### src/rtl/bit_collector.sv
// bit_collector: assembles ASCII '0'/'1' keystrokes into a WIDTH-bit word with write strobes for a bit-reversal RAM
module bit_collector #(
    parameter int WIDTH  = 8,
    parameter int ADDR_W = 4
) (
    input  logic              clk,
    input  logic              reset,
    input  logic              clear,
    input  logic              char_valid,
    input  logic [7:0]        char_data,
    output logic              char_ready,
    output logic              wr_en,
    output logic [ADDR_W-1:0] wr_addr,
    output logic              wr_bit,
    output logic [ADDR_W-1:0] addr,
    output logic              err,
    output logic [WIDTH-1:0]  word_out,
    output logic [WIDTH-1:0]  word_rev,
    output logic              word_valid,
    input  logic              word_ready
);
    typedef enum logic {COLLECT, FULL} state_t;
    state_t            state_q, state_d;
    logic [ADDR_W-1:0] addr_q, addr_d, wr_addr_q, wr_addr_d;
    logic              wr_en_q, wr_en_d, wr_bit_q, wr_bit_d, err_q, err_d;
    logic [WIDTH-1:0]  word_q, word_d, cur_mask, prev_mask;
    logic              accept, is_digit, is_bs, last;
    assign char_ready = state_q == COLLECT;
    assign accept     = char_valid & char_ready & ~clear;
    assign is_digit   = char_data == 8'h30 || char_data == 8'h31;
    assign is_bs      = char_data == 8'h08;
    assign last       = addr_q == ADDR_W'(WIDTH - 1);
    assign cur_mask   = WIDTH'(1) << addr_q;
    assign prev_mask  = WIDTH'(1) << (addr_q - 1'b1);
    always_comb begin
        state_d   = state_q;
        addr_d    = addr_q;
        word_d    = word_q;
        wr_addr_d = wr_addr_q;
        wr_bit_d  = wr_bit_q;
        wr_en_d   = 1'b0;
        err_d     = 1'b0;
        if (state_q == FULL) begin
            state_d = word_ready ? COLLECT : FULL;
            word_d  = word_ready ? '0 : word_q;
        end else if (clear) begin
            addr_d = '0;
            word_d = '0;
        end else if (accept && is_digit) begin
            wr_en_d   = 1'b1;
            wr_addr_d = addr_q;
            wr_bit_d  = char_data[0];
            word_d    = char_data[0] ? (word_q | cur_mask) : (word_q & ~cur_mask);
            addr_d    = last ? '0 : addr_q + 1'b1;
            state_d   = last ? FULL : COLLECT;
        end else if (accept && is_bs) begin
            addr_d = (addr_q != '0) ? addr_q - 1'b1 : addr_q;
            word_d = (addr_q != '0) ? (word_q & ~prev_mask) : word_q;
        end else if (accept) begin
            err_d = 1'b1;
        end
    end
    always_ff @(posedge clk) begin
        if (reset) begin
            state_q   <= COLLECT;
            addr_q    <= '0;
            word_q    <= '0;
            wr_addr_q <= '0;
            wr_bit_q  <= 1'b0;
            wr_en_q   <= 1'b0;
            err_q     <= 1'b0;
        end else begin
            state_q   <= state_d;
            addr_q    <= addr_d;
            word_q    <= word_d;
            wr_addr_q <= wr_addr_d;
            wr_bit_q  <= wr_bit_d;
            wr_en_q   <= wr_en_d;
            err_q     <= err_d;
        end
    end
    always_comb begin
        for (int i = 0; i < WIDTH; i++) word_rev[i] = word_q[WIDTH-1-i];
    end
    assign addr       = addr_q;
    assign wr_addr    = wr_addr_q;
    assign wr_bit     = wr_bit_q;
    assign wr_en      = wr_en_q;
    assign err        = err_q;
    assign word_out   = word_q;
    assign word_valid = state_q == FULL;
endmodule

### config.mk
export PLATFORM = asap7
export DESIGN_NAME = bit_collector
export DESIGN_NICKNAME = d
export VERILOG_FILES = /design/src/rtl/bit_collector.sv
export SDC_FILE = /design/constraint.sdc
export NUM_CORES = 1
export LEC_CHECK = 0
export BUFFER_PORTS_ARGS = -buffer_cell BUFx2_ASAP7_75t_R
export CAP_MARGIN = 40
export CELL_PAD_IN_SITES_DETAIL_PLACEMENT = 0
export CELL_PAD_IN_SITES_GLOBAL_PLACEMENT = 1
export CORE_ASPECT_RATIO = 1.4
export CORE_MARGIN = 2
export CORE_UTILIZATION = 40
export CORNER = BC
export CTS_CLUSTER_DIAMETER = 50
export DETAILED_ROUTE_END_ITERATION = 6
export PLACE_DENSITY = 0.87
export SYNTH_ARGS = -nofsm -noshare
export SYNTH_HDL_FRONTEND = slang
export SYNTH_SLANG_ARGS = --single-unit
### constraint.sdc
# times in ps, capacitances in fF
create_clock -name clk -period 290 [get_ports clk]
set_input_delay 58 -clock clk [delete_from_list [all_inputs] [get_ports clk]]
set_output_delay 58 -clock clk [all_outputs]
set_load 1 [all_outputs]
### asap7_excerpts/config.mk
# From asap7/config.mk (excerpt)
# A value set with ?= is a default, which the design's own settings replace.
export DONT_USE_CELLS          = *x1p*_ASAP7* *xp*_ASAP7*
export DONT_USE_CELLS          += SDF* ICG*
export IO_PLACER_H             ?= M4
export IO_PLACER_V             ?= M5
export PLACE_DENSITY ?= 0.60
export MIN_ROUTING_LAYER       ?= M2
export MIN_CLK_ROUTING_LAYER   ?= M4
export MAX_ROUTING_LAYER       ?= M7
### asap7_excerpts/tech.lef
# From asap7/lef/asap7_tech_1x_201209.lef (excerpt)
LAYER M2
  TYPE ROUTING ;
  DIRECTION HORIZONTAL ;
  WIDTH 0.018 ;
  PITCH 0.045 0.036 ;
END M2
LAYER M3
  TYPE ROUTING ;
  DIRECTION VERTICAL ;
  PITCH 0.036 ;
  WIDTH 0.018 ;
END M3
LAYER M4
  TYPE ROUTING ;
  DIRECTION HORIZONTAL ;
  PITCH 0.048 ;
  WIDTH 0.024 ;
END M4
LAYER M5
  TYPE ROUTING ;
  DIRECTION VERTICAL ;
  PITCH 0.048 ;
  WIDTH 0.024 ;
END M5
LAYER M6
  TYPE ROUTING ;
  DIRECTION HORIZONTAL ;
  PITCH 0.064 ;
  WIDTH 0.032 ;
END M6
LAYER M7
  TYPE ROUTING ;
  DIRECTION VERTICAL ;
  PITCH 0.064 ;
  WIDTH 0.032 ;
  TYPE ROUTING ;
  DIRECTION VERTICAL ;
END M7
# From asap7/lef/asap7sc7p5t_28_R_1x_220121a.lef (excerpt)
SITE asap7sc7p5t
  CLASS CORE ;
  SIZE 0.054 BY 0.270 ;
END asap7sc7p5t
### asap7_excerpts/setRC.tcl
# From asap7/setRC.tcl (excerpt)
# kohm/um and fF/um, for estimates until the routed wires are extracted.
set_layer_rc -layer M2 -resistance 4.62311E-02 -capacitance 1.84542E-01
set_layer_rc -layer M3 -resistance 3.63251E-02 -capacitance 1.53955E-01
set_layer_rc -layer M4 -resistance 2.03083E-02 -capacitance 1.89434E-01
set_layer_rc -layer M5 -resistance 1.93005E-02 -capacitance 1.71593E-01
set_layer_rc -layer M6 -resistance 1.18619E-02 -capacitance 1.76146E-01
set_layer_rc -layer M7 -resistance 1.25311E-02 -capacitance 1.47030E-01
set_wire_rc -signal -resistance 3.23151E-02 -capacitance 1.73323E-01
set_wire_rc -clock -resistance 5.13971E-02 -capacitance 1.44549E-01
### asap7_excerpts/cells.lib
/* Excerpt of the cell library that the flow read, with its values unchanged. It holds, for a
   selection of cell families, the type with the most total area after synthesis (run 1). Some cells
   of the worst setup path after synthesis (run 1) are included. Delay tables are given for some
   arcs of that path, cut to the rows and columns near its slews and loads. Where several tables fit
   an arc's edges, the slowest sets its delay; tables that set no delay on this path are left out.
   All files have the units and conditions of the first. Other cells, attributes and tables are
   omitted. */
/* asap7/lib/NLDM/asap7sc7p5t_AO_RVT_FF_nldm_211120.lib.gz */
library (asap7sc7p5t_AO_RVT_FF_nldm_211120) {
  delay_model : table_lookup;
  capacitive_load_unit (1,ff);
  leakage_power_unit : "1pW";
  time_unit : "1ps";
  voltage_unit : "1V";
  nom_temperature : 0;
  nom_voltage : 0.77;
  operating_conditions (PVT_0P77V_0C) {
    process : 1;
    temperature : 0;
    voltage : 0.77;
  }
  lu_table_template (delay_template_7x7_x1) {
    variable_1 : input_net_transition;
    variable_2 : total_output_net_capacitance;
  }
  cell (AOI211x1_ASAP7_75t_R) {
    area : 0.17496;
    pin (Y) {
      direction : output;
      function : "(!A1 * !B * !C) + (!A2 * !B * !C)";
      timing () {
        related_pin : "A2";
        timing_sense : negative_unate;
        timing_type : combinational;
        cell_fall (delay_template_7x7_x1) {
          index_1 ("40, 80");
          index_2 ("2.88, 5.76");
          values ( \
            "31.0471, 42.5583", \
            "39.9187, 54.432" \
          );
        }
      }
    }
    pin (A1) {
      direction : input;
      capacitance : 0.91577;
    }
    pin (A2) {
      direction : input;
      capacitance : 0.997;
    }
    pin (B) {
      direction : input;
      capacitance : 0.975073;
    }
    pin (C) {
      direction : input;
      capacitance : 1.05968;
    }
  }
}
/* asap7/lib/NLDM/asap7sc7p5t_INVBUF_RVT_FF_nldm_220122.lib.gz */
library (asap7sc7p5t_INVBUF_RVT_FF_nldm_211120) {
  lu_table_template (delay_template_7x7_x1) {
    variable_1 : input_net_transition;
    variable_2 : total_output_net_capacitance;
  }
  cell (BUFx6f_ASAP7_75t_R) {
    area : 0.1458;
    pin (Y) {
      direction : output;
      function : "A";
      timing () {
        related_pin : "A";
        timing_sense : positive_unate;
        timing_type : combinational;
        cell_fall (delay_template_7x7_x1) {
          index_1 ("5, 10");
          index_2 ("2.88, 5.76, 11.52, 23.04");
          values ( \
            "11.6621, 13.293, 16.0337, 20.8956", \
            "13.3651, 14.9841, 17.745, 22.5971" \
          );
        }
      }
    }
    pin (A) {
      direction : input;
      capacitance : 1.33316;
    }
  }
  cell (INVx1_ASAP7_75t_R) {
    area : 0.04374;
    leakage_power () {
      value : 32.6162;
    }
    pin (Y) {
      direction : output;
      function : "!A";
      timing () {
        related_pin : "A";
        timing_sense : negative_unate;
        timing_type : combinational;
        cell_fall (delay_template_7x7_x1) {
          index_1 ("5, 10, 20");
          index_2 ("2.88, 5.76");
          values ( \
            "9.72935, 16.3992", \
            "11.3697, 17.9746", \
            "14.3589, 21.2492" \
          );
        }
      }
    }
    pin (A) {
      direction : input;
      capacitance : 0.683716;
    }
  }
}
/* asap7/lib/NLDM/asap7sc7p5t_OA_RVT_FF_nldm_211120.lib.gz */
library (asap7sc7p5t_OA_RVT_FF_nldm_211120) {
  lu_table_template (delay_template_7x7_x1) {
    variable_1 : input_net_transition;
    variable_2 : total_output_net_capacitance;
  }
  cell (OA21x2_ASAP7_75t_R) {
    area : 0.10206;
    pin (Y) {
      direction : output;
      function : "(A1 * B) + (A2 * B)";
      timing () {
        related_pin : "A2";
        timing_sense : positive_unate;
        timing_type : combinational;
        cell_fall (delay_template_7x7_x1) {
          index_1 ("40, 80");
          index_2 ("1.44, 2.88, 5.76");
          values ( \
            "25.9783, 28.526, 32.736", \
            "32.7493, 35.4234, 39.6951" \
          );
        }
      }
    }
    pin (A1) {
      direction : input;
      capacitance : 0.618357;
    }
    pin (A2) {
      direction : input;
      capacitance : 0.64849;
    }
    pin (B) {
      direction : input;
      capacitance : 0.636321;
    }
  }
  cell (OAI22x1_ASAP7_75t_R) {
    area : 0.1458;
    pin (Y) {
      direction : output;
      function : "(!A1 * !A2) + (!B1 * !B2)";
      timing () {
        related_pin : "B1";
        timing_sense : negative_unate;
        timing_type : combinational;
        when : "(A1 * A2 * !B2)";
        cell_rise (delay_template_7x7_x1) {
          index_1 ("10, 20");
          index_2 ("0.72, 1.44");
          values ( \
            "10.254, 12.1332", \
            "12.2839, 14.3653" \
          );
        }
      }
    }
    pin (A1) {
      direction : input;
      capacitance : 1.19764;
    }
    pin (A2) {
      direction : input;
      capacitance : 1.33519;
    }
    pin (B1) {
      direction : input;
      capacitance : 1.10439;
    }
    pin (B2) {
      direction : input;
      capacitance : 1.24926;
    }
  }
}
/* asap7/lib/NLDM/asap7sc7p5t_SIMPLE_RVT_FF_nldm_211120.lib.gz */
library (asap7sc7p5t_SIMPLE_RVT_FF_nldm_250407) {
  lu_table_template (delay_template_7x7) {
    variable_1 : input_net_transition;
    variable_2 : total_output_net_capacitance;
  }
  cell (NAND3x1_ASAP7_75t_R) {
    area : 0.16038;
    pin (Y) {
      direction : output;
      function : "(!A) + (!B) + (!C)";
      timing () {
        related_pin : "C";
        timing_sense : negative_unate;
        timing_type : combinational;
        cell_rise (delay_template_7x7) {
          index_1 ("5, 10, 20, 40");
          index_2 ("2.88, 5.76, 11.52");
          values ( \
            "16.903, 24.6576, 39.9629", \
            "18.5541, 26.3416, 41.675", \
            "21.9882, 29.7872, 45.1398", \
            "28.7165, 36.8085, 52.1741" \
          );
        }
      }
    }
    pin (A) {
      direction : input;
      capacitance : 1.42068;
    }
    pin (B) {
      direction : input;
      capacitance : 1.38196;
    }
    pin (C) {
      direction : input;
      capacitance : 1.33341;
    }
  }
  cell (OR2x2_ASAP7_75t_R) {
    area : 0.08748;
    pin (Y) {
      direction : output;
      function : "(A) + (B)";
      timing () {
        related_pin : "B";
        timing_sense : positive_unate;
        timing_type : combinational;
        cell_fall (delay_template_7x7) {
          index_1 ("5, 10");
          index_2 ("1.44, 2.88");
          values ( \
            "16.225, 18.6723", \
            "17.7157, 20.1673" \
          );
        }
      }
    }
    pin (A) {
      direction : input;
      capacitance : 0.574119;
    }
    pin (B) {
      direction : input;
      capacitance : 0.572042;
    }
  }
  cell (OR4x1_ASAP7_75t_R) {
    area : 0.10206;
    cell_leakage_power : 68.2901;
    leakage_power () {
      value : 68.2901;
    }
    pin (Y) {
      direction : output;
      function : "(A) + (B) + (C) + (D)";
    }
    pin (A) {
      direction : input;
      capacitance : 0.65693;
    }
    pin (B) {
      direction : input;
      capacitance : 0.613645;
    }
    pin (C) {
      direction : input;
      capacitance : 0.612334;
    }
    pin (D) {
      direction : input;
      capacitance : 0.630443;
    }
  }
}
/* asap7/lib/NLDM/asap7sc7p5t_SEQ_RVT_FF_nldm_220123.lib */
library (asap7sc7p5t_SEQ_RVT_FF_nldm_220123) {
  cell (DFFHQNx1_ASAP7_75t_R) {
    area : 0.2916;
    leakage_power () {
      value : 150.698;
    }
    pin (QN) {
      direction : output;
      function : "IQN";
    }
    pin (CLK) {
      direction : input;
      capacitance : 0.52201;
    }
    pin (D) {
      direction : input;
      capacitance : 0.62135;
    }
    ff (IQN,IQNN) {
      clocked_on : "CLK";
      next_state : "!D";
    }
  }
}
**Cells and area after synthesis (run 1), for the excerpt's cell types**

Instances and area:

| cell type | count | area of all instances (um^2) |
|---|---|---|
| DFFHQNx1 | 20 | 5.832 |
| INVx1 | 27 | 1.181 |
| OR4x1 | 11 | 1.123 |
| OAI22x1 | 7 | 1.021 |
| OA21x2 | 8 | 0.816 |
| OR2x2 | 6 | 0.525 |
| NAND3x1 | 2 | 0.321 |
| BUFx6f | 2 | 0.292 |
| AOI211x1 | 1 | 0.175 |
| other types (20) | 90 | 8.806 |
| all cells | 174 | 20.091 |

**Slew, load and delay along the worst setup path after synthesis (run 1)**

Ideal clock, no wire load.

- Path kind: in2reg
- Input arrival: 58.0 ps

Arcs:

| cell type | pins | edges | input slew (ps) | output load (fF) | cell delay (ps) |
|---|---|---|---|---|---|
| INVx1 | A to Y | rise to fall | 0.0 | 3.07 | 8.5 |
| NAND3x1 | C to Y | fall to rise | 15.8 | 5.25 | 26.9 |
| AOI211x1 | A2 to Y | rise to fall | 41.7 | 5.19 | 40.8 |
| OA21x2 | A2 to Y | fall to fall | 59.5 | 1.14 | 28.7 |
| OR2x2 | B to Y | fall to fall | 9.1 | 1.33 | 17.3 |
| BUFx6f | A to Y | fall to fall | 8.0 | 9.11 | 15.9 |
| OAI22x1 | B1 to Y | fall to rise | 11.1 | 0.62 | 10.2 |

- Arrival: 206.4 ps
- Required time: 276.8 ps
- Setup slack: 70.5 ps

==> metrics, run 1 <==
CP required 316 ps; Distinct cells, synth 29; layout cell share with drive strength beyond 1 38.16%; DR vias/cell 6.307; critical path class flip-flop to flip-flop; final setup violating endpoints 0; Max Cap Viol 0; post-synth top area share 29.03%; pwr dens 7842 mW/mm2; die extent in x 9.989 um; worst hold path type primary input to flip-flop; postcts setup bufs 0; Max VDD drop 0.003163 V; Setup crit end kind flip-flop; leakage dissipation 15.34 nW; Synth Net Count 187; CP Data Arrival Time 263 ps; Worst Skew 2.283 ps; I/O Buffers 41; Layout Nets 221; Async SR Flop Fraction 0%; synth top area cells DFFHQNx1 29%, INVx1 5.9%, OR4x1 5.6%; Initial DRC Count 48; Final Hold Violating Endpoints 0; Syn Inst Count 174; first-pass GRT wire length 774 um; io pins 42; register clock-pin slew on the reported worst setup and hold paths 27 ps; Worst-Margin Slew 79.88 ps; slew margin rel. 75.04%; Final WS setup 52.35 ps; critical path fanouts, max 10; CTS Hold Bufs 0; dpl ws 37.96 ps; total core area 47.68 um2; Die ar. 123.7 um2; vias in the first global route 1632; status finished, final reports clean; Hold Worst Slack 32.18 ps; ANT cells 0; Final GP Congestion 0.5046; final setup TNS 0 ps; Fmax achieved 4208 MHz; CTS tree done; Rows 30; DRT Wirelength 492 um; Pins Over Slew Limit 0; most frequent cells in the layout 44 x BUFx2, 27 x INVx1, 20 x DFFHQNx1, 11 x OR4x1, 10 x NAND2x1; die height 12.39 um; DPL Wire Length 399.3 um; total chip power 0.1893 mW; unrepaired setup endpoints after global routing no; initial core utilization 42.14%; post-synth top area cell DFFHQNx1; Seq/Total Area, Yosys 29.03%; Vias 1684; root buffer cell BUFx2; clock buffer depth 2; Min Clock Period, post-route 237.7 ps; Critical Path Source Type flip-flop; Antenna Violating Nets Remaining 0; Mapped Area 20.09 um2; Num CTS Buffers 3; Worst-Skew Late Latency 35 ps; First-pass DRT Iterations 2; area growth from synthesis to layout 20.18%; Syn. warnings 1; most common cell after layout, fill and taps aside BUFx2; post-CTS sizing 0; Post-route DRC 0; GRT overflow 0; post-layout util 50.64%; post-synthesis register bit count 20; Post-synth top flop DFFHQNx1; htree depth 1; WL/cell 1.843 um; CTS sink count 20; GRT Total Usage 4.803%; largest net degree at the start of global routing 14; Final period util 81.95%; average size of a mapped cell 0.1155 um2
## cells by family after synthesis
logic type | synth area share [%]
buffers and inverters | 12.99
and+or+nand+nor | 29.54
AOI/OAI and AO/OA | 26.85
xor gates and xnor gates | 1.597
DFF | 29.03
## registers in the layout, summed over array words and instances, names as in the netlist
register and count:
word_valid 1, wr_addr 4, addr 4, wr_bit 1, word_out 8, err 1
wr_en 1
## through the flow
stage	std cells	instance area [um2]
global route	267	24.14
global placement	263	23.81
finish	267	24.14
CTS	267	24.14
floorplan	174	20.09
detailed placement	263	23.81
## layout make-up
class	count	area, um2
Fill cell	293	23.53
Multi-Input combinational cell	110	11.65
Inverter	28	1.239
Sequential cell	20	5.832
Timing Repair Buffer	45	3.339
Tap cell	60	1.750
Clock buffer	4	0.3353
## critical path: stages (launching register included)
cell      delay (ps)
DFFHQNx1          62
INVx2             12
OR4x1             33
OR3x1             44
AND5x1            32
OR5x1             35
AOI21x1           10
## power breakdown
group,switching (mW),internal (mW)
clock network,0.0351,0.0224
logic,0.0166,0.0105
registers,0.000421,0.104
total,0.0522,0.137
## synthesized netlist by cell type (2+ instances only)
cell and count:
AOI21x1 5, OR2x2 6, BUFx6f 2, AND3x1 6, DFFHQNx1 20, OA211x2 7, OR4x1 11, XNOR2x2 2
NOR2x1 4, NAND2x1 10, NAND3x1 2, OA21x2 8, AO21x1 9, AND2x2 4, BUFx2 12, OAI22x1 7
INVx1 27, OR5x1 3, OR3x1 9, OAI21x1 6, AND4x1 6
## metal layers
layer	routed length [um]	global-route usage (%)
M2	163	8.902
M4	39	1.507
M3	258	10.80
M7	0	0
M6	0	0
M5	31	1.926
## worst paths after layout
check,start,end,slack [ps],cells past startpoint
max,word_valid,addr[3],52,6
min,char_valid,err,32,2
max reg2reg,word_valid,addr[3],52,6
min reg2reg,word_out[3],word_out[3],39,1
Power figures use the tool's default switching activity.
==> run 2, diff against run 1 <==
--- a/config.mk
+++ b/config.mk
@@ -11,11 +11,11 @@
 export CELL_PAD_IN_SITES_GLOBAL_PLACEMENT = 1
 export CORE_ASPECT_RATIO = 1.4
 export CORE_MARGIN = 2
-export CORE_UTILIZATION = 40
+export CORE_UTILIZATION = 36
 export CORNER = BC
 export CTS_CLUSTER_DIAMETER = 50
 export DETAILED_ROUTE_END_ITERATION = 6
-export PLACE_DENSITY = 0.87
+export PLACE_DENSITY = 0.83
 export SYNTH_ARGS = -nofsm -noshare
 export SYNTH_HDL_FRONTEND = slang
 export SYNTH_SLANG_ARGS = --single-unit
==> constraint.sdc (replaced) <==
# times in ps, capacitances in fF
create_clock -name clk -period 210 [get_ports clk]
set_input_delay 42 -clock clk [delete_from_list [all_inputs] [get_ports clk]]
set_output_delay 42 -clock clk [all_outputs]
set_load 1 [all_outputs]
==> metrics, run 2 (same netlist as run 1, synthesis figures left out) <==
unrepaired setup endpoints after global routing no; htree depth 1; CTS sink count 20; root buffer cell BUFx2; Die ar. 132.4 um2; share of total power in the clock network 30.2%; Critical Path Source Type flip-flop; area growth from synthesis to layout 29.39%; CTS Hold Bufs 0; final setup TNS 0 ps; Final period util 96.23%; layout filler cell count 322; area occupied by multi-input gates 11.65 um2; Slowest cell on crit path DFFHQNx1; Min Clock Period, post-route 202.1 ps; CTS tree done; register clock-pin slew on the reported worst setup and hold paths 29 ps; Worst-Skew Late Latency 36 ps; pwr dens 10360 mW/mm2; DRT Wirelength 496 um; critical path class flip-flop to flip-flop; grt M2 use 7.758%; final setup violating endpoints 0; DPL Wire Length 410.4 um; Fmax achieved 4948 MHz; net switching power 0.07528 mW; slew margin rel. 81.38%; GR Util M4 1.675%; GR peak layer M3; Setup crit end kind flip-flop; CP required 235 ps; most common cell after layout, fill and taps aside BUFx2; CP cell instances AND4x1, OR5x1, AOI211x1, OA21x2, OR2x2, OAI22x1; Initial DRC Count 59; max FFs per register 8; Rows 32; Post-route DRC 0; Max Cap Viol 0; vias in the first global route 1646; ANT cells 0; sequential standard cell area 5.847 um2; largest net degree at the start of global routing 14; Pins Over Slew Limit 0; total core area 53.65 um2; Worst-Margin Slew 59.59 ps; Final GP Congestion 0.5205; Max VDD drop 0.002599 V; io pins 42; Sequential Power Share 53.7%; die extent in x 10.31 um; First-pass DRT Iterations 3; CP Data Arrival Time 227 ps; postcts setup bufs 0; Vias 1723; Final Hold Violating Endpoints 0; initial core utilization 37.45%; Layout Nets 240; clock buffer depth 2; kind of cell adding the most delay to the critical path simple AND/OR/NAND/NOR gates; most frequent cells in the layout 44 x BUFx2, 27 x INVx1, 22 x BUFx3, 19 x DFFHQNx1, 11 x OR4x1; GRT overflow 0; GRT Total Usage 4.428%; first-pass GRT wire length 772 um; Slowest Stage Delay on Critical Path 43 ps; M3 usage 10.04%; Sw Ratio 27.94%; Antenna Violating Nets Remaining 0; DR vias/cell 5.941; critical path fanouts, max 7; I/O Buffers 41; Num CTS Buffers 3; worst reg2reg setup slack 8 ps; die height 12.84 um; worst hold path type primary input to flip-flop; layout cell share with drive strength beyond 1 43.81%; status finished, final reports clean; Pint 0.1941 mW; post-CTS sizing 0; Worst Skew 2.983 ps; combinational power share 16.1%; Hold Worst Slack 23.36 ps; WL/cell 1.710 um; CP bufs+invs 0; leakage dissipation 17.54 nW
## run 2: cell type report
type,instances,area share (%)
sequential,20,22.49
multi-input combinational,110,44.81
tap,64,7.179
timing repair buffer,64,19.46
clock buffer,4,1.290
inverter,28,4.767
## run 2: final timing paths
kind,startpoint,endpoint,depth (start not counted)
worst min register to register,word_out[4],word_out[4],1
worst min-delay path,word_ready,word_valid,3
worst max-delay path,addr[3],word_out[6],6
worst max register to register,addr[3],word_out[6],6
## run 2: power groups by stage
stage	Sequential (mW)	Clock, mW	Combinational [mW]
finish	0.145	0.0815	0.0434
global route	0.145	0.0849	0.0453
CTS	0.145	0.0804	0.0435
detailed placement	0.150	0	0.0433
global placement	0.150	0	0.0431
floorplan	0.150	0	0.0275
## run 2: stage by stage
step           std cells  utilization (%)  cell area [um2]  total power, mW  setup slack (ps)
4_1_cts              290            48.45            26.00           0.2685             8.412
3_5_place_dp         286            47.83            25.66           0.1937             1.292
2_1_floorplan        174                -            20.11           0.1778            -1.142
6_report             290            48.45            26.00           0.2694             7.909
5_1_grt              290            48.45            26.00           0.2749             1.421
3_3_place_gp         286            47.83            25.66           0.1935             2.915
## run 2: per-layer routing
layer,wire length [um],vias up
M2,169,902
M4,40,30
M6,0,0
M7,0,-
M3,251,83
M1,-,708
M5,34,0
## run 2: worst reg2reg max path: stages (launching register included)
cell and delay (ps):
DFFHQNx1 43, AND4x1 29, OR5x1 21, AOI211x1 25, OA21x2 25, OR2x2 28
OAI22x1 20
